### config.mk
export PLATFORM = ihp-sg13g2
export DESIGN_NAME = mealy_seq_detector
export DESIGN_NICKNAME = d
export VERILOG_FILES = /design/src/rtl/mealy_seq_pkg.sv /design/src/rtl/mealy_seq_channel.sv /design/src/rtl/mealy_seq_detector.sv
export SDC_FILE = /design/constraint.sdc
export NUM_CORES = 1
export LEC_CHECK = 0
export BUFFER_PORTS_ARGS = -buffer_cell sg13g2_buf_2
export CAP_MARGIN = 20
export CORE_AREA = 22 22 85 88
export CTS_CLUSTER_DIAMETER = 100
export CTS_CLUSTER_SIZE = 5
export DETAILED_ROUTE_END_ITERATION = 8
export DIE_AREA = 0 0 107 110
export PLACE_DENSITY_LB_ADDON = 0.12
export SYNTH_ARGS = -nofsm -noshare
export SYNTH_HDL_FRONTEND = slang
export SYNTH_HIERARCHICAL = 1
export SYNTH_SLANG_ARGS = --single-unit
### constraint.sdc
create_clock -name clock -period 2.15 [get_ports clock]
set_clock_uncertainty 0.2 [all_clocks]
set_input_delay 0.3225 -clock clock [delete_from_list [all_inputs] [get_ports clock]]
set_output_delay 0.3225 -clock clock [all_outputs]
set_load 0.02 [all_outputs]
### src/rtl/mealy_seq_pkg.sv
// Shared constants and elaboration-time helpers for the Mealy sequence detector.
// Pattern bit [width-1] is the first bit of the sequence on the wire.
package mealy_seq_pkg;

   localparam int MAX_PATTERN_W = 16;
   localparam int MAX_CHANNELS  = 16;

   typedef logic [MAX_PATTERN_W-1:0] pattern_t;

   // Longest proper prefix of the pattern that is also a suffix of it.
   function automatic int border_len(pattern_t pattern, int width);
      logic ok;
      for (int k = width - 1; k >= 1; k--) begin
         ok = 1'b1;
         for (int i = 0; i < k; i++) begin
            if (pattern[width-1-i] != pattern[k-1-i]) ok = 1'b0;
         end
         if (ok) return k;
      end
      return 0;
   endfunction

   // Longest suffix of (prefix of length s, then b) that is a prefix of the pattern.
   function automatic int next_len(pattern_t pattern, int width, int s, logic b);
      logic [MAX_PATTERN_W:0] seq;
      logic                   ok;
      seq = '0;
      for (int j = 0; j < s; j++) seq[j] = pattern[width-1-j];
      seq[s] = b;
      for (int t = s + 1; t >= 1; t--) begin
         if (t <= width) begin
            ok = 1'b1;
            for (int i = 0; i < t; i++) begin
               if (seq[s+1-t+i] != pattern[width-1-i]) ok = 1'b0;
            end
            if (ok) return t;
         end
      end
      return 0;
   endfunction

endpackage

### src/rtl/mealy_seq_channel.sv
// One detector channel: prefix-length state register, Mealy match output and,
// when MEALY_SEQ_COUNT_EN is defined, a saturating match counter.
module mealy_seq_channel
   import mealy_seq_pkg::*;
#(
   parameter int                   PATTERN_W = 4,
   parameter logic [PATTERN_W-1:0] PATTERN   = 4'b1011,
   parameter int                   COUNT_W   = 8
) (
   input  logic                         clock,
   input  logic                         reset,
   input  logic                         ain,
   input  logic                         ain_valid,
   input  logic                         overlap,
`ifdef MEALY_SEQ_COUNT_EN
   input  logic                         count_clr,
   output logic [COUNT_W-1:0]           count,
`endif
   output logic                         aout,
   output logic [$clog2(PATTERN_W)-1:0] state
);

   localparam int SW    = $clog2(PATTERN_W);
   localparam int LW    = $clog2(PATTERN_W + 1);
   localparam int DEPTH = 1 << SW;

   localparam logic [LW-1:0] MATCH_LEN = LW'(PATTERN_W);
   localparam logic [SW-1:0] BORDER    = SW'(border_len(pattern_t'(PATTERN), PATTERN_W));

   if (COUNT_W < 1) begin : g_bad_count_w
      $error("mealy_seq_channel: COUNT_W must be at least 1");
   end

   // Rows beyond PATTERN_W-1 are unreachable and tied off.
   logic [LW-1:0] next_tab [DEPTH][2];

   for (genvar s = 0; s < DEPTH; s++) begin : g_row
      for (genvar b = 0; b < 2; b++) begin : g_bit
         if (s < PATTERN_W) begin : g_live
            assign next_tab[s][b] = LW'(next_len(pattern_t'(PATTERN), PATTERN_W, s, 1'(b)));
         end else begin : g_dead
            assign next_tab[s][b] = '0;
         end
      end
   end

   logic [SW-1:0] state_q;
   logic [SW-1:0] state_d;
   logic [LW-1:0] t;
   logic          match;

   always_comb begin
      t       = next_tab[state_q][ain];
      match   = 1'b0;
      state_d = state_q;
      if (ain_valid) begin
         if (t == MATCH_LEN) begin
            match   = !reset;
            state_d = overlap ? BORDER : '0;
         end else begin
            state_d = t[SW-1:0];
         end
      end
   end

   always_ff @(posedge clock) begin
      if (reset) state_q <= '0;
      else       state_q <= state_d;
   end

   assign aout  = match;
   assign state = state_q;

`ifdef MEALY_SEQ_COUNT_EN
   logic [COUNT_W-1:0] count_q;

   // Clear dominates a coincident match.
   always_ff @(posedge clock) begin
      if (reset || count_clr)         count_q <= '0;
      else if (match && count_q != '1) count_q <= count_q + 1'b1;
   end

   assign count = count_q;
`endif

endmodule

### src/rtl/mealy_seq_detector.sv
// Multi-channel Mealy sequence detector top: CHANNELS independent detectors.
// Optional per-channel match counters are enabled with MEALY_SEQ_COUNT_EN.
module mealy_seq_detector
   import mealy_seq_pkg::*;
#(
   parameter int                   CHANNELS  = 2,
   parameter int                   PATTERN_W = 4,
   parameter logic [PATTERN_W-1:0] PATTERN   = 4'b1011,
   parameter int                   COUNT_W   = 8
) (
   input  logic                                  clock,
   input  logic                                  reset,
   input  logic [CHANNELS-1:0]                   ain,
   input  logic [CHANNELS-1:0]                   ain_valid,
   input  logic                                  overlap,
`ifdef MEALY_SEQ_COUNT_EN
   input  logic                                  count_clr,
   output logic [CHANNELS*COUNT_W-1:0]           count,
`endif
   output logic [CHANNELS-1:0]                   aout,
   output logic [CHANNELS*$clog2(PATTERN_W)-1:0] state
);

   localparam int SW = $clog2(PATTERN_W);

   if (PATTERN_W < 2 || PATTERN_W > MAX_PATTERN_W) begin : g_bad_pattern_w
      $error("mealy_seq_detector: PATTERN_W out of range 2..%0d", MAX_PATTERN_W);
   end
   if (CHANNELS < 1 || CHANNELS > MAX_CHANNELS) begin : g_bad_channels
      $error("mealy_seq_detector: CHANNELS out of range 1..%0d", MAX_CHANNELS);
   end

   for (genvar c = 0; c < CHANNELS; c++) begin : g_ch
      mealy_seq_channel #(
         .PATTERN_W (PATTERN_W),
         .PATTERN   (PATTERN),
         .COUNT_W   (COUNT_W)
      ) u_channel (
         .clock     (clock),
         .reset     (reset),
         .ain       (ain[c]),
         .ain_valid (ain_valid[c]),
         .overlap   (overlap),
`ifdef MEALY_SEQ_COUNT_EN
         .count_clr (count_clr),
         .count     (count[c*COUNT_W +: COUNT_W]),
`endif
         .aout      (aout[c]),
         .state     (state[c*SW +: SW])
      );
   end

endmodule

---- Word-level counts from Yosys, hierarchy flattened ----
Cells that the tools add are included.
word-level totals
  register bits ........................... 4
  input port bits ......................... 7
cells by class
  magnitude comparators ................... 4
  equality and inequality tests ........... 2
  mux-type cells .......................... 19
  bitwise logic cells ..................... 4
  reduce and logical (&&, ||, !) cells .... 1
operator list
  cell                count
  $bmux 6 s2          2
  $mux 6              4
  $mux 3              6
  $eq 3x3->1 const B  2
  $ge 3x3->1 const B  2
  $not 2->3           2
  $mux 1              5
  $ge 2x2->1 const B  2
  $mux 2              2
  $not 1->2           2
  $logic_not 1->1     1

---- Depth between registers and ports, before layout ----
Gate-level depths: netlist (run 1).
  depth after elaboration ................. 10
  gate-level depth with buffers ........... 3

---- Cells and area by module ----
The synthesis (run 1) kept the hierarchy.
by module, submodules not included
  module             times used  cells each  area each (um2)  seq. area each (um2)
  mealy_seq_channel  2           14          206.8            98.0

---- Least setup slack after synthesis (run 1) ----
No wires, ideal clock.
  path type ............................... input-to-output
  start ................................... in ain[0]
  end ..................................... out aout[0]
  arrival time ............................ 0.592 ns
  required time ........................... 1.627 ns
  setup slack ............................. 1.035 ns
  stages .................................. 2
  path through ............................ nand4_1 -> nor2_1
between the ends
  cells in the longest elaborated chain, start to end .. 7
RTL lines
  what                                        line                      RTL
  start: declaration                          mealy_seq_detector.sv:13  input logic [CHANNELS-1:0] ain,
  $not 1->2 (not written as such)             mealy_seq_channel.sv:53   t = next_tab[state_q][ain];
  $mux 3 (not written as such) (3 in series)  mealy_seq_channel.sv:53
  $eq 3x3->1                                  mealy_seq_channel.sv:57   if (t == MATCH_LEN) begin
  $mux 1                                      mealy_seq_channel.sv:57
  $mux 1                                      mealy_seq_channel.sv:56   if (ain_valid) begin
  end: declaration                            mealy_seq_detector.sv:20  output logic [CHANNELS-1:0] aout,
No other way between the ends. The select of a mux whose other input is x is not followed.

---- Worst setup path after layout (run 1) ----
  start ................................... in ain[1]
  end ..................................... out aout[1]
Same word-level chain as after synthesis.

==> results of run 1 <==
==> logic make-up (layout without fill, tap and decap cells) <==
group	Yosys count	in the layout	share of synthesized area, %
other	2	4	3.509
DFF	4	4	47.37
buffers and inverters	2	17	2.632
AOI/OAI and AO/OA	6	6	13.16
and+or+nand+nor	14	14	33.33
==> critical path: stages <==
cell and delay (ns):
buf_2 0.07, nand4_1 0.11, nor2_1 0.07, buf_2 0.11
==> layout by cell type, fill, tap and decap left out <==
cell type / instances
inv_1: 2
a21oi_1: 4
nand2_1: 2
nand3_1: 2
nor2_1: 2
dfrbpq_1: 4
tiehi: 4
buf_2: 15
nand4_1: 2
nand3b_1: 4
o21ai_1: 2
nor2b_1: 2
==> synth_stat cells <==
| cell | number |
|---|---|
| dfrbpq_1 | 4 |
| o21ai_1 | 2 |
| nand2_1 | 2 |
| inv_1 | 2 |
| a21oi_1 | 4 |
| nand4_1 | 2 |
| nor2_1 | 2 |
| nor2b_1 | 2 |
| nand3_1 | 2 |
| tiehi | 2 |
| nand3b_1 | 4 |
==> final timing paths <==
| check | startpoint | end | cells after the start |
|---|---|---|---|
| max | ain[1] | aout[1] | 4 |
| min | g_ch[1].u_channel/state[1] | g_ch[1].u_channel/state[1] | 2 |
| max reg2reg | g_ch[1].u_channel/state[0] | g_ch[1].u_channel/state[0] | 3 |
| min reg2reg | g_ch[1].u_channel/state[1] | g_ch[1].u_channel/state[1] | 2 |
==> metrics by stage <==
stage | setup slack (ns) | instances | hold slack (ns) | instance area [um^2]
after floorplan | 1.035 | 30 | 0.1556 | 428.2
after global placement | 0.9435 | 42 | 0.1387 | 537.1
after detailed placement | 0.9346 | 42 | 0.1331 | 537.1
after CTS | 0.9320 | 45 | 0.1428 | 564.3
after global routing | 0.8908 | 45 | 0.1675 | 564.3
final | 0.9373 | 45 | 0.1321 | 564.3
==> area by class of cell <==
class	count	area, um^2
repair buffers	12	108.9
inverters	2	10.89
clock buffers	3	27.22
multi-input cells	20	192.3
tie cells	4	29.03
flip-flops and latches	4	196.0
fillers	321	3476
==> where the power goes <==
part           internal [uW]  switching (uW)
logic                   7.27            8.68
registers                104            2.24
clock network           27.2            18.9
total                    138            29.8
==> routing by layer <==
layer / up-vias / global-route usage [%]
Metal1: 131 / -
Metal2: 107 / 2.778
Metal5: - / 0
Metal4: 0 / 0
Metal3: 0 / 3.185
==> summary.txt, run 1 <==
Run status
  – Outcome: finished, final reports clean

Logic synthesis
  – Yosys top cell area share: a little under half
  – Synth warn: 5
  – Synth top area cells: dfrbpq_1 (47%), nand3b_1 (12%), a21oi_1 (8.8%)
  – #FFs+latches synth: 4
  – Mapped Area: 413.7 um^2
  – Leading area contributor after synthesis: dfrbpq_1
  – Post-synthesis cell count: 28
  – Avg Synthesized Cell Area: approximately 15 um^2
  – Synth unique cells: 11
  – Seq/Total Area, Yosys: approximately 47%

Clock network
  – PostCTS Resize Cnt: 0
  – Clock transition at the registers of the reported paths: 0.03 ns
  – Number of CTS-inserted buffers: 3
  – Total clock sinks: 4
  – CTS H-tree lvls: 1
  – Worst skew pair latency: 0.14 ns
  – CTS root buffer: buf_2
  – Post-CTS Hold Fix Bufs: 0
  – Post-CTS Setup Bufs: 0
  – Clock Path Buffers: 2
  – CTS tree: built

Detailed routing
  – Metal3 routed WL: 695 um
  – Router iterations before antenna repair: 2
  – Vias/cell: between 5 and 6
  – WL per Instance: between 20 and 30 um
  – Wl on Metal2: 429 um
  – Top sig layer: Metal3
  – Iter 0 DRT Violations: 19
  – Final wirelength: 1125 um
  – Wire length on Metal4: 0 um
  – DR vias: about 240
  – Post-route DRC: 0
  – Post-DRT Antenna Nets: 0

Critical path
  – Crit path DAT: roughly 0.69 ns
  – CP endpoint kind: output port
  – CP Launch Type: input port
  – Worst-path maximum fanout: 4
  – CP required: 1.63 ns
  – CP Class: input port to output port
  – Flop-to-flop setup slack: around 1.4 ns

Pwr
  – PnR Total Power: approximately 170 uW
  – Peak supply drop: roughly 0.83 mV
  – P_leak: between 0.2 and 0.25 uW
  – Pwr/cell area: 298.5 nW/um^2

Die
  – Core ar.: 4041 um^2
  – IO Pins: 13
  – FP Rows: 17
  – Die area: roughly 12,000 um^2
  – Die Ht: between 100 and 150 um
  – Initial Util: between 10 and 15%
  – Die X: roughly 110 um
  – Well Taps: 0

Finish
  – Utilization after layout: between 10% and 20%
  – Synthesis-to-finish area growth: 36.40%
  – Layout cell share with drive strength beyond 1: 33.33%
  – NumNets Final: 54
  – Max reg flops: 4
  – Number of diodes: 0

Global routing
  – Grt ovf: 0
  – Largest net degree at the start of global routing: 7
  – Number of global-route vias before repair: 275
  – GRT Total Usage: under 10%
  – First-pass GRT wire length: around 1800 um
  – Antenna violations before repair: 0

Placement
  – DP Wirelength: 895.7 um
  – RD Place Congestion: approximately 0.51
  – Port bufs: 12

Timing
  – Fin crit share: a little under three fifths
  – Slew @ Worst Pin: around 0.11 ns
  – RSZ-0062 raised after global routing: false
  – Max-fanout violation count: 0
  – Slew Limit Fails: 0
  – Setup tns final: 0 ns
  – Final setup violation count: 0
  – Max Fclk: 0.8246 GHz
  – Hold Fails Final Rpt: 0
  – Slew headroom: between 90% and 100%
  – Tmin final: approximately 1.2 ns

Worst hold path
  – Min-delay worst type: register to register

Flow run
  – Number of max-cap violations: 0
Power figures use the tool's default switching activity.
==> run 2, diff against run 1 <==
==> constraint.sdc (replaced) <==
create_clock -name clock -period 1.2 [get_ports clock]
set_clock_uncertainty 0.2 [all_clocks]
set_input_delay 0.18 -clock clock [delete_from_list [all_inputs] [get_ports clock]]
set_output_delay 0.18 -clock clock [all_outputs]
set_load 0.02 [all_outputs]
==> run 2 against run 1 <==
  * Count of clock-buffer cells in the layout did not move
  * Setup slack lost 0.78 ns
  * Clock power rose by 82%
  * Largest power group unchanged
  * Cell count did not move
  * Register-to-register slack lost 0.95 ns
  * Utilization did not move
  * Largest cell class unchanged
  * Sequential power grew 79%
  * Hold slack worse by 0.12 ns
  * Non-clock buffer count stayed put
  * Power up 80%
  * Sequential share of layout area did not move
  * Critical path depth decreased by 1
==> summary.txt, run 2 (synthesized netlist as in run 1, its figures left out) <==
Clock network
  – CTS H-tree lvls: 1 (unchanged)
  – Post-CTS Setup Bufs: 0 (unchanged)
  – Clock Path Buffers: 2 (unchanged)
  – Worst skew pair latency: 0.14 ns (about the same)
  – Number of CTS-inserted buffers: 3 (unchanged)
  – Total clock sinks: 4 (unchanged)
  – Clock transition at the registers of the reported paths: 0.03 ns (about the same)
  – CTS tree: built
  – Post-CTS Hold Fix Bufs: 0 (unchanged)
  – PostCTS Resize Cnt: 0 (unchanged)
  – CTS root buffer: buf_2

Finish
  – NumNets Final: 54 (unchanged)
  – Layout Cells excl Fill: 45 (unchanged)
  – Layout cell share with drive strength beyond 1: 33.33% (unchanged)
  – Most frequent cells in the layout: buf_2 (15), nand3b_1 (4), a21oi_1 (4), dfrbpq_1 (4), tiehi (4)
  – Multi-input combinational cell area: 192.3 um^2 (unchanged)
  – FF/Latch Area: 196.0 um^2 (unchanged)
  – Commonest non-fill, non-tap cell in the layout: buf_2
  – Number of diodes: 0 (unchanged)
  – Fill count: 314 (-2.2%)
  – Max reg flops: 4 (unchanged)
  – Synthesis-to-finish area growth: 36.40% (unchanged)

Timing
  – RSZ-0062 raised after global routing: false
  – Slew @ Worst Pin: 0.1123 ns (-0.001947 ns)
  – Tmin final: ~1.0 ns
  – Slew headroom: 95.52% (about the same)
  – Max Fclk: 0.9572 GHz
  – Final setup violation count: 0 (unchanged)
  – Max-fanout violation count: 0 (unchanged)
  – Slew Limit Fails: 0 (unchanged)
  – Setup tns final: 0 ns (unchanged)
  – Fin crit share: between 80% and 90%
  – Hold Fails Final Rpt: 0 (unchanged)

Global routing
  – Number of global-route vias before repair: 254 (-7.6%)
  – Grt ovf: 0 (unchanged)
  – GRT Total Usage: 1.456% (-0.054 points)
  – Antenna violations before repair: 0 (unchanged)
  – First-pass GRT wire length: 1627 um (-8.9%)
  – Largest net degree at the start of global routing: 7 (unchanged)

Detailed routing
  – DR vias: 239 (+0.42%)
  – Final wirelength: 1051 um (-6.6%)
  – Router iterations before antenna repair: 2 (unchanged)
  – Vias/cell: 5.311 (+0.42%)
  – WL per Instance: 23.36 um (-6.6%)
  – Iter 0 DRT Violations: 9 (-10)
  – Post-route DRC: 0 (unchanged)
  – Post-DRT Antenna Nets: 0 (unchanged)

Critical path
  – CP delay by family, top: flip-flops
  – Slowest cell delay on critical path: 0.23 ns (+0.12 ns)
  – Crit path DAT: 0.66 ns (-0.03 ns)
  – Worst-path maximum fanout: 6 (+2)
  – Crit-path cells: nand4_1 > nor2_1 > buf_2
  – CP endpoint kind: output port
  – CP Launch Type: register
  – CP required: 0.82 ns (-0.81 ns)
  – CP Class: register to output port
  – Slowest CP cell: dfrbpq_1
  – Buf/Inv on CP: 1 (-1)

Die
  – Die Ht: 110 um (unchanged)
  – Die area: 11,770 um^2 (unchanged)
  – Initial Util: 10.24% (unchanged)
  – Well Taps: 0 (unchanged)
  – IO Pins: 13 (unchanged)
  – FP Rows: 17 (unchanged)
  – Die X: 107 um (unchanged)
  – Core ar.: 4041 um^2 (unchanged)

Placement
  – RD Place Congestion: 0.5051 (-0.12%)
  – Port bufs: 12 (unchanged)
  – Dpl cells: 42 (unchanged)

Pwr
  – Clock share of power: 27.9% (+0.4 points)
  – Switch Pwr: 54.47 uW (+83%)
  – Reg power frac: 62.9% (about the same)
  – Net Sw Frac: 18.00% (+0.31 points)
  – Logic gate share of total power: 9.3% (-0.2 points)
  – P_leak: 0.2164 uW (+0.55%)
  – Peak supply drop: 1.578 mV (+90%)
  – Pwr/cell area: 536.4 nW/um^2 (+80%)
  – Internal power: 248.0 uW (+79%)

Run status
  – Outcome: finished, final reports clean

Flow run
  – Number of max-cap violations: 0 (unchanged)

Worst hold path
  – Min-delay worst type: input port to register
[run 2: cell counts in the layout (fill, tap and decap cells not counted)]
No cell type changed its count.
[run 2: area by class of cell]
class / count / share of cell area [%]
Multi-Input combinational cell: 20 / 34.08
Inverter: 2 / 1.929
Tie cell: 4 / 5.145
Sequential cell: 4 / 34.73
Clock buffer: 3 / 4.823
Timing Repair Buffer: 12 / 19.29
[run 2: worst paths after layout]
path,to,slack (ns),start,cells after the start
worst max-delay path,aout[0],0.16,g_ch[0].u_channel/state[0],3
worst min-delay path,g_ch[0].u_channel/state[0],0.009,reset,2
worst max register to register,g_ch[1].u_channel/state[0],0.42,g_ch[1].u_channel/state[0],3
worst min register to register,g_ch[0].u_channel/state[1],0.13,g_ch[0].u_channel/state[1],2
[run 2: routing by layer]
layer / track usage [%] / up-vias / routed length [um]
Metal5: 0 / - / 0
Metal4: 0 / 0 / 0
Metal3: 3.567 / 0 / 700
Metal2: 2.042 / 107 / 350
Metal1: - / 132 / -
[run 2: metrics by stage]
step,total power (uW),hold WS (ns),instance area [um^2],util (%),setup WS [ns]
final,302.7,0.008768,564.3,13.97,0.1553
after global routing,322.7,0.007888,564.3,13.97,0.04461
after CTS,307.7,0.005519,564.3,13.97,0.1374
after detailed placement,219.9,0.1273,537.1,13.29,0.2785
after global placement,221.2,0.1388,537.1,13.29,0.2780
after floorplan,203.2,0.03272,428.2,-,0.2848
[run 2: power by group through the flow]
stage | logic (uW) | clock network, uW | registers (uW)
finish | 28.1 | 84.4 | 190
global route | 30.8 | 101 | 191
CTS | 28.0 | 89.6 | 190
detailed placement | 27.9 | 0 | 192
global placement | 28.8 | 0 | 192
floorplan | 9.55 | 0 | 194
==> run 3, diff against run 2 <==
--- a/config.mk
+++ b/config.mk
@@ -13,6 +13,8 @@
 export DETAILED_ROUTE_END_ITERATION = 8
 export DIE_AREA = 0 0 107 110
 export PLACE_DENSITY_LB_ADDON = 0.12
+export REMOVE_ABC_BUFFERS = 1
+export SKIP_LAST_GASP = 1
 export SYNTH_ARGS = -nofsm -noshare
 export SYNTH_HDL_FRONTEND = slang
 export SYNTH_HIERARCHICAL = 1
==> constraint.sdc (replaced) <==
create_clock -name clock -period 1.1 [get_ports clock]
set_clock_uncertainty 0.2 [all_clocks]
set_input_delay 0.165 -clock clock [delete_from_list [all_inputs] [get_ports clock]]
set_output_delay 0.165 -clock clock [all_outputs]
set_load 0.02 [all_outputs]
==> run 3 against run 2 <==
  * Via count shrank 2.9%
  * First-iteration DRC count grew 44%
  * Design area grew 7.1%
  * Cell count grew 8.9%
  * Combinational power grew 28%
  * Power grew 11%
  * Hold slack gained 0.018 ns
  * Sequential power grew 9%
  * Sequential cell count is the same
  * Die area is the same
  * Critical path type unchanged
  * Largest power group unchanged
==> summary.txt, run 3 (synthesized netlist as in run 1, its figures left out) <==
Timing
  – Setup tns final: 0 ns (unchanged)
  – Slew Limit Fails: 0 (unchanged)
  – Final setup violation count: 0 (unchanged)
  – RSZ-0062 raised after global routing: false
  – Max Fclk: about 0.96 GHz
  – Slew @ Worst Pin: 0.1044 ns (-0.007931 ns)
  – Hold Fails Final Rpt: 0 (unchanged)
  – Max-fanout violation count: 0 (unchanged)
  – Tmin final: 1.046 ns
  – Fin crit share: 95.06%
  – Slew headroom: 95.84% (+0.32 points)

Pwr
  – Peak supply drop: 1.159 mV (-27%)
  – PnR Total Power: 337.3 uW (+11%)
  – Pwr/cell area: 558.3 nW/um^2 (+4.1%)
  – P_leak: 0.2133 uW (-1.5%)

Clock network
  – CTS root buffer: buf_2
  – Worst skew pair latency: 0.14 ns (about the same)
  – CTS tree: built
  – CTS H-tree lvls: 1 (unchanged)
  – Clock transition at the registers of the reported paths: 0.03 ns (about the same)
  – Total clock sinks: 4 (unchanged)
  – Clock Path Buffers: 2 (unchanged)
  – Number of CTS-inserted buffers: 3 (unchanged)

Die
  – IO Pins: 13 (unchanged)
  – Well Taps: 0 (unchanged)
  – Initial Util: 10.24% (unchanged)
  – Die X: 107 um (unchanged)
  – Die Ht: 110 um (unchanged)
  – Core ar.: 4041 um^2 (unchanged)
  – Die area: 11,770 um^2 (unchanged)
  – FP Rows: 17 (unchanged)

Global routing
  – Antenna violations before repair: 0 (unchanged)
  – Number of global-route vias before repair: 252 (-0.79%)
  – Grt ovf: 0 (unchanged)
  – Largest net degree at the start of global routing: 7 (unchanged)
  – GRT Total Usage: 1.492% (+0.036 points)
  – First-pass GRT wire length: 1641 um (+0.86%)

Worst hold path
  – Min-delay worst type: input port to register

Detailed routing
  – Iter 0 DRT Violations: 13 (+4)
  – Vias/cell: 4.735 (-11%)
  – Router iterations before antenna repair: 3 (+1)
  – Final wirelength: 1166 um (+11%)
  – Post-route DRC: 0 (unchanged)
  – WL per Instance: 23.80 um (+1.9%)
  – DR vias: 232 (-2.9%)
  – Post-DRT Antenna Nets: 0 (unchanged)

Finish
  – NumNets Final: 58 (+7.4%)
  – Synthesis-to-finish area growth: 46.05%
  – Layout cell share with drive strength beyond 1: 32.65% (-0.68 points)
  – Commonest non-fill, non-tap cell in the layout: buf_2
  – Most frequent cells in the layout: buf_2 (15), nand3b_1 (4), a21oi_1 (4), tiehi (4)
  – Utilization after layout: 14.95% (+0.99 points)
  – Number of diodes: 0 (unchanged)
  – Multi-input combinational cell area: 192.3 um^2 (unchanged)
  – Fill count: 318 (+1.3%)
  – Max reg flops: 4 (unchanged)
  – FF/Latch Area: 197.8 um^2 (+0.93%)

Critical path
  – CP Class: register to output port
  – Flop-to-flop setup slack: 0.29 ns (-0.13 ns)
  – CP Launch Type: register
  – Crit path DAT: 0.68 ns (+0.02 ns)
  – CP required: 0.73 ns (-0.09 ns)
  – CP endpoint kind: output port
  – Slowest CP cell: dfrbpq_1
  – Slowest cell delay on critical path: 0.23 ns (about the same)
  – Crit-path cells: nand4_1 > nor2_1 > buf_2
  – Worst-path maximum fanout: 6 (unchanged)

Placement
  – Port bufs: 12 (unchanged)
  – RD Place Congestion: 0.5068 (+0.34%)

Run status
  – Outcome: finished, final reports clean

Flow run
  – Number of max-cap violations: 0 (unchanged)
==> run 3: cell types whose count changed in the layout (fill, tap and decap cells not counted), sizes merged <==
| cell | previous run | this run |
|---|---|---|
| dlygate4sd3 | 0 | 1 |
| buf | 15 | 18 |
==> run 3: what timing repair did <==
action                     in CTS  in global routing
hold endpoints to repair        4                  0
setup endpoints to repair       0                  1
hold buffers                    1                  0
resized for setup               0                  1
setup buffers                   0                  3
==> run 3: final timing paths <==
path                              start                          to  cells past startpoint
max reg2reg  g_ch[1].u_channel/state[0]  g_ch[1].u_channel/state[0]                      4
min                        ain_valid[1]  g_ch[1].u_channel/state[0]                      3
min reg2reg  g_ch[1].u_channel/state[1]  g_ch[1].u_channel/state[1]                      2
max          g_ch[0].u_channel/state[0]                     aout[0]                      3
==> run 3: per-layer routing <==
| metal | wire length (um) | track usage (%) | vias to the layer above |
|---|---|---|---|
| Metal1 | - | - | 138 |
| Metal5 | 0 | 0 | - |
| Metal2 | 436 | 2.533 | 94 |
| Metal4 | 0 | 0 | 0 |
| Metal3 | 729 | 3.312 | 0 |
==> run 3: critical path, delay by kind of cell, from the launching register on <==
family / cells / cell delay, ns
buffers and inverters: 1 / 0.12
flip-flops: 1 / 0.23
AND/OR/NAND/NOR: 2 / 0.19
==> run 3: cell type report <==
class                           count  area share (%)
Multi-Input combinational cell     20           31.83
Timing Repair Buffer               16           24.32
Sequential cell                     4           32.73
Clock buffer                        3           4.505
Tie cell                            4           4.805
Inverter                            2           1.802
==> run 3: metrics by stage <==
| stage | worst slack, ns | instance area (um^2) | hold slack (ns) | instances |
|---|---|---|---|---|
| after floorplan | 0.1998 | 428.2 | 0.01772 | 30 |
| after global placement | 0.2059 | 537.1 | 0.1404 | 42 |
| after detailed placement | 0.2008 | 537.1 | 0.1303 | 42 |
| after CTS | 0.05509 | 580.6 | 0.02224 | 46 |
| after global routing | 0.002589 | 604.2 | 0.02301 | 49 |
| final | 0.05434 | 604.2 | 0.02661 | 49 |
==> run 3: power breakdown <==
| part | internal (uW) | switching, uW |
|---|---|---|
| Sequential | 204 | 4.02 |
| Clock | 53.2 | 40.1 |
| Combinational | 17.7 | 18.3 |
| Total | 275 | 62.4 |
